## config.mk

```make
export PLATFORM = ihp-sg13g2
export DESIGN_NAME = level_fifo
export DESIGN_NICKNAME = d
export VERILOG_FILES = /design/src/rtl/level_fifo_pkg.sv /design/src/rtl/level_fifo_mem.sv /design/src/rtl/level_fifo.sv
export SDC_FILE = /design/constraint.sdc
export NUM_CORES = 1
export LEC_CHECK = 0
export ABC_AREA = 0
export BUFFER_PORTS_ARGS = -buffer_cell sg13g2_buf_2
export CORE_MARGIN = 24
export CORE_UTILIZATION = 50
export DETAILED_ROUTE_END_ITERATION = 16
export PLACE_DENSITY = 0.69
export SLEW_MARGIN = 40
export SYNTH_ARGS = -nofsm -noshare
export SYNTH_HDL_FRONTEND = slang
export SYNTH_SLANG_ARGS = --single-unit
```

## constraint.sdc

```tcl
create_clock -name clk -period 3.44 [get_ports clk]
set_input_delay 0.172 -clock clk [delete_from_list [all_inputs] [get_ports clk]]
set_output_delay 0.172 -clock clk [all_outputs]
set_load 0.02 [all_outputs]
```

## src/rtl/level_fifo_pkg.sv

```systemverilog
// level_fifo_pkg: helpers shared by level_fifo and future FIFO variants.
//   level_w - width of a level/threshold field able to hold 0..depth
//   ptr_inc - pointer increment with explicit wrap at depth-1 (non power-of-two safe)
package level_fifo_pkg;

    // Width of a level_t style field for a FIFO of the given depth.
    function automatic int unsigned level_w(input int unsigned depth);
        return 32'($clog2(depth + 1));
    endfunction

    // Increment a pointer, wrapping from depth-1 back to 0 by compare.
    function automatic logic [31:0] ptr_inc(input logic [31:0] ptr, input int unsigned depth);
        return (ptr == 32'(depth - 1)) ? 32'd0 : ptr + 32'd1;
    endfunction

endpackage

```

## src/rtl/level_fifo_mem.sv

```systemverilog
// Memory: FIFO storage array with byte-masked write and a head/popped read port.
//   clk            - clock, rising edge (no reset: contents are don't-care until written)
//   write_en_in    - write strobe; write_addr_in/write_data_in/write_mask_in qualify it
//   read_en_in     - pop strobe; captures the addressed entry when SHOWAHEAD=0
//   read_addr_in   - entry presented on read_data_out
//   read_data_out  - SHOWAHEAD=1: entry at read_addr_in; SHOWAHEAD=0: last captured entry
module Memory
    import level_fifo_pkg::*;
#(
    parameter int unsigned WIDTH_BYTES = 4,
    parameter int unsigned DEPTH       = 16,
    parameter int unsigned SHOWAHEAD   = 1,
    localparam int unsigned DW         = 8 * WIDTH_BYTES,
    localparam int unsigned AW         = $clog2(DEPTH)
) (
    input  logic                   clk,
    input  logic                   write_en_in,
    input  logic [AW-1:0]          write_addr_in,
    input  logic [DW-1:0]          write_data_in,
    input  logic [WIDTH_BYTES-1:0] write_mask_in,
    input  logic                   read_en_in,
    input  logic [AW-1:0]          read_addr_in,
    output logic [DW-1:0]          read_data_out
);

    logic [DW-1:0] r_mem [DEPTH];
    logic [DW-1:0] r_rd_q;
    logic [DW-1:0] w_head;

    // Byte-masked write.
    always_ff @(posedge clk) begin
        if (write_en_in) begin
            for (int b = 0; b < int'(WIDTH_BYTES); b++) begin
                if (write_mask_in[b]) begin
                    r_mem[write_addr_in][b*8 +: 8] <= write_data_in[b*8 +: 8];
                end
            end
        end
    end

    assign w_head = r_mem[read_addr_in];

    // Popped-entry capture; a same-edge write to the same slot returns the old entry.
    always_ff @(posedge clk) begin
        if (read_en_in) begin
            r_rd_q <= w_head;
        end
    end

    assign read_data_out = (SHOWAHEAD != 0) ? w_head : r_rd_q;

endmodule

```

## src/rtl/level_fifo.sv

```systemverilog
// level_fifo: single-clock FIFO of any depth >= 2 with occupancy counter,
// programmable almost-full/almost-empty flags and sticky overflow/underflow.
//   clk, reset                 - clock and asynchronous active-high reset
//   write_in/write_data_in     - push request and data
//   read_in/read_data_out      - pop request and head (SHOWAHEAD=1) or popped data
//   clear_in                   - synchronous flush of pointers and level
//   afull/aempty_thresh_in     - thresholds compared against the next level
//   err_clear_in               - clears sticky flags (and restarts peak tracking)
//   level_out, empty/full_out, afull/aempty_out, overflow/underflow_out - registered status
//   max_level_out              - peak level; only when LEVEL_FIFO_STATS_EN is defined, else 0
//   debugen_in                 - per-cycle trace print (simulation only)
module level_fifo
    import level_fifo_pkg::*;
#(
    parameter int unsigned FIFO_WIDTH_BYTES = 4,
    parameter int unsigned FIFO_DEPTH       = 16,
    parameter int unsigned SHOWAHEAD        = 1,
    localparam int unsigned LW              = level_w(FIFO_DEPTH)
) (
    input  logic                          clk,
    input  logic                          reset,
    input  logic                          write_in,
    input  logic [8*FIFO_WIDTH_BYTES-1:0] write_data_in,
    input  logic                          read_in,
    output logic [8*FIFO_WIDTH_BYTES-1:0] read_data_out,
    input  logic                          clear_in,
    input  logic [LW-1:0]                 afull_thresh_in,
    input  logic [LW-1:0]                 aempty_thresh_in,
    input  logic                          err_clear_in,
    output logic [LW-1:0]                 level_out,
    output logic                          empty_out,
    output logic                          full_out,
    output logic                          afull_out,
    output logic                          aempty_out,
    output logic                          overflow_out,
    output logic                          underflow_out,
    output logic [LW-1:0]                 max_level_out,
    input  logic                          debugen_in
);

    localparam int unsigned PW = $clog2(FIFO_DEPTH);

    logic [PW-1:0]               r_wp, r_rp;
    logic [PW-1:0]               w_wp_nxt, w_rp_nxt;
    logic [LW-1:0]               w_level_nxt;
    logic                        w_push, w_pop, w_ovf_evt, w_unf_evt;
    logic [FIFO_WIDTH_BYTES-1:0] w_mask;

    // Accept/reject decisions; a pop frees the slot a same-cycle push needs when full.
    assign w_push    = write_in && (!full_out || read_in) && !clear_in;
    assign w_pop     = read_in && !empty_out && !clear_in;
    assign w_ovf_evt = write_in && !w_push && !clear_in;
    assign w_unf_evt = read_in && empty_out && !clear_in;
    assign w_mask    = '1;

    // Next pointers and level.
    always_comb begin
        w_wp_nxt    = r_wp;
        w_rp_nxt    = r_rp;
        w_level_nxt = level_out;
        if (clear_in) begin
            w_wp_nxt    = '0;
            w_rp_nxt    = '0;
            w_level_nxt = '0;
        end else begin
            if (w_push) w_wp_nxt = PW'(ptr_inc(32'(r_wp), FIFO_DEPTH));
            if (w_pop)  w_rp_nxt = PW'(ptr_inc(32'(r_rp), FIFO_DEPTH));
            w_level_nxt = level_out + LW'(w_push) - LW'(w_pop);
        end
    end

    // Pointer, level and flag registers; flags derive from the next level.
    always_ff @(posedge clk or posedge reset) begin
        if (reset) begin
            r_wp          <= '0;
            r_rp          <= '0;
            level_out     <= '0;
            empty_out     <= 1'b1;
            full_out      <= 1'b0;
            afull_out     <= 1'b0;
            aempty_out    <= 1'b1;
            overflow_out  <= 1'b0;
            underflow_out <= 1'b0;
        end else begin
            r_wp          <= w_wp_nxt;
            r_rp          <= w_rp_nxt;
            level_out     <= w_level_nxt;
            empty_out     <= (w_level_nxt == '0);
            full_out      <= (w_level_nxt == LW'(FIFO_DEPTH));
            afull_out     <= (w_level_nxt >= afull_thresh_in);
            aempty_out    <= (w_level_nxt <= aempty_thresh_in);
            // A new error in the same cycle as err_clear_in keeps the flag set.
            overflow_out  <= w_ovf_evt || (overflow_out && !err_clear_in);
            underflow_out <= w_unf_evt || (underflow_out && !err_clear_in);
        end
    end

`ifdef LEVEL_FIFO_STATS_EN
    // Peak occupancy; err_clear_in restarts tracking from the current level.
    always_ff @(posedge clk or posedge reset) begin
        if (reset) begin
            max_level_out <= '0;
        end else if (err_clear_in || (w_level_nxt > max_level_out)) begin
            max_level_out <= w_level_nxt;
        end
    end
`else
    assign max_level_out = '0;
`endif

    Memory #(
        .WIDTH_BYTES (FIFO_WIDTH_BYTES),
        .DEPTH       (FIFO_DEPTH),
        .SHOWAHEAD   (SHOWAHEAD)
    ) mem (
        .clk           (clk),
        .write_en_in   (w_push),
        .write_addr_in (r_wp),
        .write_data_in (write_data_in),
        .write_mask_in (w_mask),
        .read_en_in    (w_pop),
        .read_addr_in  (r_rp),
        .read_data_out (read_data_out)
    );

`ifndef SYNTHESIS
    // Per-cycle trace.
    always_ff @(posedge clk) begin
        if (debugen_in) begin
            $display("%m: wr=%0b rd=%0b clr=%0b push=%0b pop=%0b wp=%0d rp=%0d level=%0d e=%0b f=%0b af=%0b ae=%0b ovf=%0b unf=%0b",
                     write_in, read_in, clear_in, w_push, w_pop, r_wp, r_rp, level_out,
                     empty_out, full_out, afull_out, aempty_out, overflow_out, underflow_out);
        end
    end
`endif

endmodule

```

==> results by group, run 1 <==
Final layout
  • Fin nets: 2,296
  • Antenna Cells: 0
  • Reg area: 26,000 um2
  • Share of cells above drive strength 1: 9.03%
  • Area of the multi-input gates: 16,800 um2
  • Most frequent cells in the layout: dfrbpq_1 (531), mux2_1 (515), tiehi (512), buf_1 (190), mux4_1 (160)
  • Most common cell after layout, fill and taps aside: dfrbpq_1
  • Area Growth Syn to Fin: 20.1%
  • Fill cells: 3,960
  • Design area: 53,400 um2

Route
  • DRT antenna net count: 0
  • 1st-iter DRT viols: 481
  • DRT Wirelength: 79,500 um
  • Routed via count: 13,644
  • WL/cell: 35.2 um
  • # DRC: 0
  • Via/cell ratio: 6.04
  • Pre-Repair DR Iteration Count: 4

Clock tree
  • Worst-Skew Late Latency: 0.32 ns
  • Num CTS Buffers: 84
  • CTS tree: done
  • Max clock buf depth: 3
  • H-tree Lvls: 4
  • # Post-CTS Setup Buffers: 0
  • Clock transition at the registers of the reported paths: 0.02 ns
  • Clock sink count: 531
  • Clk root buf: buf_16

Run
  • Maxcap violations: 0

Power and ir drop
  • Sw Share: 16.6%
  • Combinational share of power: 11.8%
  • PD cells: 326 nW/um2
  • Peak supply drop: 0.0110 V
  • Clock share of power: 34.7%
  • Overall power: 17.4 mW
  • Sequential power share: 53.5%
  • Internal power: 14.5 mW
  • Pleak: 2560 nW
  • Sw Pwr: 2.90 mW

Critical path
  • Cell mode on critical path: buf_1
  • Critical Path Start Type: flop
  • Crit end category: primary output
  • CP max-delay cell: dfrbpq_1
  • WP buf/inv: 4
  • Critical path's top delay family: buffers and inverters
  • CP max FO: 8
  • Arrival time at the worst endpoint: 2.12 ns
  • Crit Path Class: reg2out
  • Worst path cell trace: buf_1, buf_1, buf_1, mux4_1, mux4_1, buf_2
  • CP max stage delay: 0.39 ns
  • CP required: 3.27 ns

Timing
  • Final worst-path cycle share: 66.7%
  • F_max: 436 MHz
  • Worst-margin pin slew: 0.747 ns
  • Final TNS setup: 0 ns
  • Max-slew headroom: 70.2%
  • Max-fanout violation count: 1
  • RSZ-0062 raised after global routing: no
  • Hold WS: 0.0653 ns
  • Final setup viols: 0
  • Fin. Hold Viols: 0
  • Tmin final: 2.29 ns
  • Worst Clk Skew: 0.00745 ns
  • Pins Over Slew Limit: 0

Yosys
  • Seq/Total Area, Yosys: 58.5%
  • Post-Syn Area: 44,500 um2
  • Number of synthesized register bits: 531
  • Netlist cell types: 36
  • Syn avg cell area: 28.8 um2
  • Cells after Synth: 1,544
  • YS warnings: 1

GRT
  • Initial antenna violation count: 0
  • Gr usage total: 8.55%
  • GRT overflow: 0
  • Largest net degree at the start of global routing: 17
  • Global-route wire length before repair: 119,000 um
  • Number of global-route vias before repair: 15,317

Placed design
  • Post-DP HPWL: 56,600 um
  • Routability cong.: 0.485
  • Port Buf Inserts: 90
  • Placed cell area: 48,900 um2

Die
  • Die Ht: 346 um
  • Core Footprint: 87,900 um2
  • DIE WIDTH: 346 um
  • Initial Util: 50.6%
  • # Taps: 0
  • Total die area: 120,000 um2
  • IO Count: 97
  • Num rows: 78

Run status
  • Outcome: finished with violations
  • Failing checks: max-fanout violations

Worst hold path
  • Hold crit path type: in2reg
## flip-flops by register name, summed over array words and instances (netlist names)
| name | flops |
|---|---|
| empty_out | 1 |
| underflow_out | 1 |
| full_out | 1 |
| aempty_out | 1 |
| mem.r_mem | 512 |
| level_out | 5 |
| r_wp | 4 |
| r_rp | 4 |
| overflow_out | 1 |
| afull_out | 1 |
## power groups by stage
stage                     sequential, mW  combinational, mW  clock (mW)
after floorplan                     9.32               1.69           0
after global placement              9.39               2.05           0
after detailed placement            9.40               2.07           0
after CTS                           9.34               2.08        6.09
after global routing                9.38               2.20        6.32
final                               9.33               2.06        6.05
## layer usage
| layer | GRT usage, % | vias to the layer above | wire (um) |
|---|---|---|---|
| Metal5 | 0 | - | 0 |
| Metal4 | 0 | 0 | 410 |
| Metal3 | 14.2 | 72 | 36100 |
| Metal2 | 20.6 | 6410 | 43000 |
| Metal1 | - | 7162 | - |
## worst register-to-register path, stage by stage (launching register included)
cell,delay [ns]
dfrbpq_1,0.22
nand2b_1,0.11
and2_1,0.18
inv_1,0.06
nor3_2,0.13
nand3b_1,0.56
buf_2,0.33
buf_1,0.27
mux2_1,0.19
## what timing repair did
action,CTS,global route
endpoints found under the hold margin,9,0
gates resized for setup,0,0
hold buffers,7,0
## through the flow
step	cells	utilization [%]	worst slack, ns
after detailed placement	2154	55.6	1.19
after floorplan	2059	-	1.90
after global routing	2259	60.8	0.905
after CTS	2259	60.8	1.04
final	2259	60.8	1.15
after global placement	2154	55.6	1.23
## cell usage after synthesis
cell      count  area, um2
nand3b_1      6       76.2
nor2_1       32        232
nand3_1       3       27.2
tielo         1       7.26
buf_8         2       47.2
xor2_1        9        131
mux4_1      160       6100
or4_1         1       14.5
nor2_2        1       10.9
nor2b_1       4       36.3
a21oi_1       8       72.6
inv_1         9       49.0
dfrbpq_1    531      26000
tiehi         1       7.26
nand2_1      10       72.6
and2_1        5       45.4
buf_2        54        490
nor4_1        4       43.5
mux2_1      515       9340
buf_4         3       43.5
a221oi_1      2       29.0
nor4_2        1       21.8
nor3_2        2       32.7
xnor2_1       6       87.1
nand4_1       5       54.4
and4_1        1       14.5
nand2b_1     10       90.7
or3_1         2       25.4
a21o_1        2       25.4
nand2_2       2       21.8
buf_1       134        973
o21ai_1       5       45.4
a22oi_1       2       21.7
or2_1         4       36.3
nor3_1        5       45.4
buf_16        2       90.7
## path summary, 6_finish.rpt
path,slack (ns),from,endpoint,depth (start not counted)
setup / recovery,1.15,r_rp[1],read_data_out[24],6
hold / removal,0.07,write_data_in[21],mem.r_mem[4][21],2
setup reg to reg,1.26,full_out,mem.r_mem[1][24],8
hold reg to reg,0.31,mem.r_mem[12][5],mem.r_mem[12][5],1
max in group asynchronous,2.98,reset,level_out[1],3
min in group asynchronous,0.16,reset,level_out[3],2
## cell families after synthesis
kind of cell,after synthesis,share of synthesized area [%]
and+or+nand+nor,98,2.03
xor gates and xnor gates,15,0.490
DFF,531,58.5
other,2,0.0326
buffers and inverters,204,3.81
muxes,675,34.7
AOI/OAI and AO/OA,19,0.436
## cell type report
cell class | instances | area share [%]
sequential | 531 | 48.7
multi-input combinational | 807 | 31.4
clock buffer | 98 | 8.32
inverter | 9 | 0.0917
timing repair buffer | 297 | 4.52
tie | 517 | 7.02
(Power assumes the default switching activity.)
==> inputs of run 2 (changes only) <==
- PLACE_DENSITY: 0.69 -> 0.72
- clock period: 3.44 -> 1.85 ns (I/O delays scaled with it)
==> run 2 against run 1 <==
Effect of this change:
- the run still ends with max-fanout violations unresolved
- non-clock buffer count rose by 56
- combinational power rose by 92%
- clock-buffer cell count did not move
- core utilization rose by 1.3 points
- highest routed layer is now Metal5
==> results by group, run 2 (same netlist as run 1, synthesis figures left out) <==
Clock tree
  • Clock transition at the registers of the reported paths: 0.03 ns (about the same)
  • Clock sink count: 531 (unchanged)
  • H-tree Lvls: 4 (unchanged)
  • Num CTS Buffers: 84 (unchanged)
  • Worst-Skew Late Latency: 0.33 ns (about the same)
  • Max clock buf depth: 3 (unchanged)
  • CTS tree: done
  • Clk root buf: buf_16

Critical path
  • Critical Path Start Type: flop
  • Crit Path Class: reg2reg
  • Crit end category: flop
  • Setup crit end: aempty_out
  • CP max stage delay: 0.38 ns (about the same)
  • Worst path cell trace: nand2b_1, and2_2, and4_1, a21oi_1, xor2_1, o21ai_1, o21ai_1, dlygate4sd3_1, nor2_1
  • CP required: 2.06 ns (-1.21 ns)
  • CP max-delay cell: dlygate4sd3_1
  • WP buf/inv: 1 (-3)
  • Critical path's top delay family: simple AND/OR/NAND/NOR gates
  • R2R cell count: 9 (+1)
  • CP max FO: 5 (-3)
  • Crit path from: full_out
  • Arrival time at the worst endpoint: 1.97 ns (-0.15 ns)
  • Reg2reg end: aempty_out
  • Crit path depth: 9 (+3)
  • RR Startpoint: full_out
  • Cell mode on critical path: o21ai_1
  • Reg2reg setup slack: 0.09 ns (-1.17 ns)

Final layout
  • Reg area: 26,000 um2 (about the same)
  • Fin nets: 2,352 (+2.4%)
  • Most frequent cells in the layout: dfrbpq_1 (529), mux2_1 (515), tiehi (512), mux4_1 (160), buf_2 (156)
  • Top reg by flops: mem.r_mem
  • Share of cells above drive strength 1: 12.8% (+3.8 points)
  • Area of the multi-input gates: 16,800 um2 (about the same)
  • Design area: 54,600 um2 (+2.2%)
  • Top Registers: mem.r_mem: 512 flops, level_out: 5 flops
  • Most common cell after layout, fill and taps aside: dfrbpq_1
  • Area Growth Syn to Fin: 22.8%
  • Max reg flops: 512 (unchanged)
  • Antenna Cells: 0 (unchanged)
  • Fill cells: 3,910 (-1.3%)

Die
  • Core Footprint: 87,900 um2 (unchanged)
  • # Taps: 0 (unchanged)
  • IO Count: 97 (unchanged)
  • Total die area: 120,000 um2 (unchanged)
  • Die Ht: 346 um (unchanged)
  • Num rows: 78 (unchanged)
  • Initial Util: 50.6% (unchanged)
  • DIE WIDTH: 346 um (unchanged)

Route
  • 1st-iter DRT viols: 570 (+19%)
  • Routed via count: 13,755 (+0.81%)
  • DRT antenna net count: 0 (unchanged)
  • Via/cell ratio: 5.94 (-1.6%)
  • DRT Wirelength: 78,100 um (-1.8%)
  • Pre-Repair DR Iteration Count: 6 (+2)
  • # DRC: 0 (unchanged)
  • WL/cell: 33.7 um (-4.1%)

Placed design
  • Placed cell area: 49,500 um2 (+1.4%)
  • Routability cong.: 0.485 (about the same)
  • Place WS: 0.144 ns (-1.05 ns)
  • Port Buf Inserts: 90 (unchanged)
  • Post-DP HPWL: 57,500 um (+1.6%)

Worst hold path
  • Hold crit path type: in2async

Run status
  • Failing checks: max-fanout violations
  • Outcome: finished with violations

Timing
  • Pins Over Slew Limit: 0 (unchanged)
  • F_max: 570 MHz
  • Fin. Hold Viols: 0 (unchanged)
  • Final setup viols: 0 (unchanged)
  • Worst Clk Skew: 0.00732 ns (-0.000131 ns)
  • Hold WS: 0.0692 ns (+0.00392 ns)
  • Final TNS setup: 0 ns (unchanged)
  • Worst-margin pin slew: 0.458 ns (-0.289 ns)
  • Max-fanout violation count: 1 (unchanged)
  • Final worst slack: 0.0947 ns (-1.05 ns)
  • Tmin final: 1.76 ns
  • RSZ-0062 raised after global routing: no
  • Final worst-path cycle share: 94.9%
  • Max-slew headroom: 81.8% (+12 points)

GRT
  • Largest net degree at the start of global routing: 17 (unchanged)
  • Number of global-route vias before repair: 15,515 (+1.3%)
  • Global-route wire length before repair: 118,000 um (-0.83%)
  • Gr usage total: 8.43% (-0.12 points)
  • Initial antenna violation count: 0 (unchanged)
  • GRT overflow: 0 (unchanged)

Power and ir drop
  • Peak supply drop: 0.00592 V (-46%)
  • Pleak: 2500 nW (-2.0%)
  • PD cells: 597 nW/um2 (+83%)

Run
  • Maxcap violations: 0 (unchanged)
## run 2: changes by cell type in the layout (fill, tap and decap cells not counted)
cell and delta:
buf_8 +18, dfrbpq_2 +2, dfrbpq_1 -2, and2_1 -1
and2_2 +1, buf_4 +14, buf_1 -63, dlygate4sd3_1 +30
buf_2 +57
## run 2: cell type report
type / count / share of cell area (%)
clock buffers: 98 / 8.14
multi-input cells: 807 / 30.7
repair buffers: 353 / 6.58
inverters: 9 / 0.0897
flip-flops and latches: 531 / 47.6
tie cells: 517 / 6.87
## run 2: report_power, final
part	internal [mW]	switching [mW]
Clock	7.68	3.58
Sequential	17.0	0.392
Combinational	2.49	1.47
Total	27.1	5.43
## run 2: layer usage
metal,track usage (%),wire length [um]
Metal4,0.0803,723
Metal2,20.7,42900
Metal3,13.7,34500
Metal5,0,3
## run 2: stage by stage
step / cells / utilization [%] / total power, mW
final: 2315 / 62.1 / 32.6
after global routing: 2315 / 62.1 / 33.4
after CTS: 2314 / 62.1 / 32.7
after detailed placement: 2179 / 56.4 / 21.4
after global placement: 2179 / 56.4 / 21.3
after floorplan: 2059 / - / 20.5
## run 2: how the worst min path moves through the flow
stage	from	end	slack, ns	depth (start not counted)
2_1_floorplan	err_clear_in	overflow_out	0.22	2
3_3_place_gp	underflow_out	underflow_out	0.29	2
3_5_place_dp	underflow_out	underflow_out	0.29	2
4_1_cts	aempty_thresh_in[2]	aempty_out	0.02	4
5_1_grt	aempty_thresh_in[2]	aempty_out	0.02	4
6_report	reset	aempty_out	0.07	2
## run 2: what timing repair did
action,CTS,global route
hold buffers,37,0
setup buffers,0,1
gates resized for setup,4,3
endpoints found under the setup margin,10,16
hold endpoints to repair,98,0
pin swaps,0,2
## run 2: worst reg2reg max path: cells and delay by family (launching register included)
family / cells / stage delay (ns)
and+or+nand+nor: 4 / 0.43
DFF: 1 / 0.24
buffers and inverters: 1 / 0.38
xor gates and xnor gates: 1 / 0.24
AOI/OAI and AO/OA: 3 / 0.34
==> inputs of run 3 (changes only) <==
- RECOVER_POWER: default -> 100
==> run 3 against run 2 <==
Effect of this change:
- worst setup slack lost 0.028 ns
- largest cell class unchanged
- highest routed layer unchanged
- critical path type is now in2reg
- first-iteration DRC count up 9.1%
- the flow still finishes with violations (max-fanout violations)
- routed wire length down 0.22%
==> results by group, run 3 (same netlist as run 1, synthesis figures left out) <==
Route
  • Routed via count: 13,757 (+0.015%)
  • 1st-iter DRT viols: 622 (+9.1%)
  • # DRC: 0 (unchanged)
  • WL/cell: 33.7 um (-0.22%)
  • DRT antenna net count: 0 (unchanged)
  • Pre-Repair DR Iteration Count: 6 (unchanged)
  • DRT Wirelength: 77,900 um (-0.22%)
  • Via/cell ratio: 5.94 (about the same)

GRT
  • Number of global-route vias before repair: 15,515 (unchanged)
  • GRT overflow: 0 (unchanged)
  • Initial antenna violation count: 0 (unchanged)
  • Largest net degree at the start of global routing: 17 (unchanged)
  • Gr usage total: 8.43% (unchanged)
  • Global-route wire length before repair: 118,000 um (unchanged)

Timing
  • Worst Clk Skew: 0.00611 ns (-0.00121 ns)
  • Tmin final: 1.78 ns (+0.0280 ns)
  • Worst-margin pin slew: 0.452 ns (-0.00597 ns)
  • Fin. Hold Viols: 0 (unchanged)
  • Max-slew headroom: 82.0% (+0.24 points)
  • Final TNS setup: 0 ns (unchanged)
  • Pins Over Slew Limit: 0 (unchanged)
  • RSZ-0062 raised after global routing: no
  • Final worst-path cycle share: 96.4% (+1.5 points)
  • F_max: 561 MHz (-1.6%)
  • Max-fanout violation count: 1 (unchanged)
  • Final setup viols: 0 (unchanged)

Die
  • DIE WIDTH: 346 um (unchanged)
  • Core Footprint: 87,900 um2 (unchanged)
  • Total die area: 120,000 um2 (unchanged)
  • # Taps: 0 (unchanged)
  • IO Count: 97 (unchanged)
  • Die Ht: 346 um (unchanged)
  • Initial Util: 50.6% (unchanged)
  • Num rows: 78 (unchanged)

Clock tree
  • Max clock buf depth: 3 (unchanged)
  • Num CTS Buffers: 84 (unchanged)
  • Clock transition at the registers of the reported paths: 0.03 ns (about the same)
  • Clock sink count: 531 (unchanged)
  • Clk root buf: buf_16
  • CTS tree: done
  • Worst-Skew Late Latency: 0.33 ns (about the same)
  • H-tree Lvls: 4 (unchanged)

Placed design
  • Routability cong.: 0.485 (unchanged)
  • Port Buf Inserts: 90 (unchanged)
  • Post-DP HPWL: 57,500 um (unchanged)
  • Placed cells: 2,179 (unchanged)

Final layout
  • Share of cells above drive strength 1: 9.81% (-3.0 points)
  • Post-Route Utilization: 61.9% (-0.26 points)
  • Fin nets: 2,352 (unchanged)
  • Non-Filler Instances: 2,315 (unchanged)
  • Antenna Cells: 0 (unchanged)
  • Max reg flops: 512 (unchanged)
  • Fill cells: 3,939 (+0.74%)
  • Top reg by flops: mem.r_mem
  • Area Growth Syn to Fin: 22.3%
  • Most common cell after layout, fill and taps aside: dfrbpq_1
  • Most frequent cells in the layout: dfrbpq_1 (529), mux2_1 (515), tiehi (512), buf_1 (193), mux4_1 (160)
  • Top Registers: mem.r_mem: 512 flops, level_out: 5 flops

Critical path
  • Arrival time at the worst endpoint: 1.99 ns (+0.02 ns)
  • Crit end category: flop
  • Reg2reg end: aempty_out
  • RR Startpoint: full_out
  • Crit Path Class: in2reg
  • Reg2reg setup slack: 0.11 ns (+0.02 ns)
  • R2R cell count: 9 (unchanged)
  • Critical Path Start Type: input pin
  • CP max-delay cell: dlygate4sd3_1
  • Crit path from: clear_in
  • CP max stage delay: 0.38 ns (about the same)
  • CP required: 2.06 ns (about the same)
  • Worst path cell trace: dlygate4sd3_1, buf_1, nor2b_1, and2_1, and4_1, a21oi_1, xor2_1, o21ai_1, o21ai_1, dlygate4sd3_1, nor2_1
  • CP max FO: 7 (+2)

Worst hold path
  • Hold crit path type: in2async

Power and ir drop
  • Pleak: 2510 nW (+0.18%)
  • Peak supply drop: 0.00742 V (+25%)
  • PD cells: 598 nW/um2 (+0.27%)

Run status
  • Outcome: finished with violations
  • Failing checks: max-fanout violations

Run
  • Maxcap violations: 0 (unchanged)
[run 3: per-stage QoR]
stage | setup slack (ns) | area, um2 | power, mW | hold slack, ns
2_1_floorplan | 0.313 | 48200 | 20.5 | 0.215
3_3_place_gp | 0.208 | 49500 | 21.3 | 0.287
3_5_place_dp | 0.144 | 49500 | 21.4 | 0.290
4_1_cts | 0.00357 | 54600 | 32.7 | 0.0212
5_1_grt | 0.00778 | 54400 | 33.3 | 0.0207
6_report | 0.0668 | 54400 | 32.5 | 0.0702
[run 3: layer usage]
layer | GRT usage, % | up-vias | wire length (um)
Metal2 | 20.7 | 6366 | 42500
Metal4 | 0.0803 | 4 | 1050
Metal3 | 13.7 | 128 | 34400
Metal1 | - | 7259 | -
Metal5 | 0 | - | 11
[run 3: timing repair]
item / in CTS / in global routing
hold endpoints to repair: 98 / 0
gates cloned: 0 / 0
pin swaps: 0 / 2
setup buffers: 0 / 1
resized for setup: 4 / 3
hold buffers: 37 / 0
endpoints found under the setup margin: 10 / 16
[run 3: final cells by class]
cell class / instances / area (um2) / share of cell area, %
Clock buffer: 98 / 4450 / 8.17
Sequential cell: 531 / 26000 / 47.8
Multi-Input combinational cell: 807 / 16700 / 30.8
Timing Repair Buffer: 353 / 3370 / 6.20
Inverter: 9 / 49.0 / 0.0901
Tie cell: 517 / 3750 / 6.90
[run 3: worst max-delay path, delay by kind of cell]
kind / cells / cell delay (ns)
AO/OA/AOI/OAI: 3 / 0.34
XOR/XNOR: 1 / 0.17
AND/OR/NAND/NOR: 4 / 0.52
buffers and inverters: 3 / 0.87
[run 3: worst max-delay path by stage]
stage,endpoint,cells past startpoint
2_1_floorplan,afull_out,10
3_3_place_gp,mem.r_mem[12][21],8
5_1_grt,aempty_out,9
3_5_place_dp,mem.r_mem[7][20],8
4_1_cts,read_data_out[31],5
6_report,aempty_out,11
[run 3: power by group]
group	switching, mW	total, mW	internal [mW]
clock network	3.58	11.3	7.68
registers	0.391	17.4	17.0
logic	1.46	3.90	2.44
total	5.43	32.5	27.1
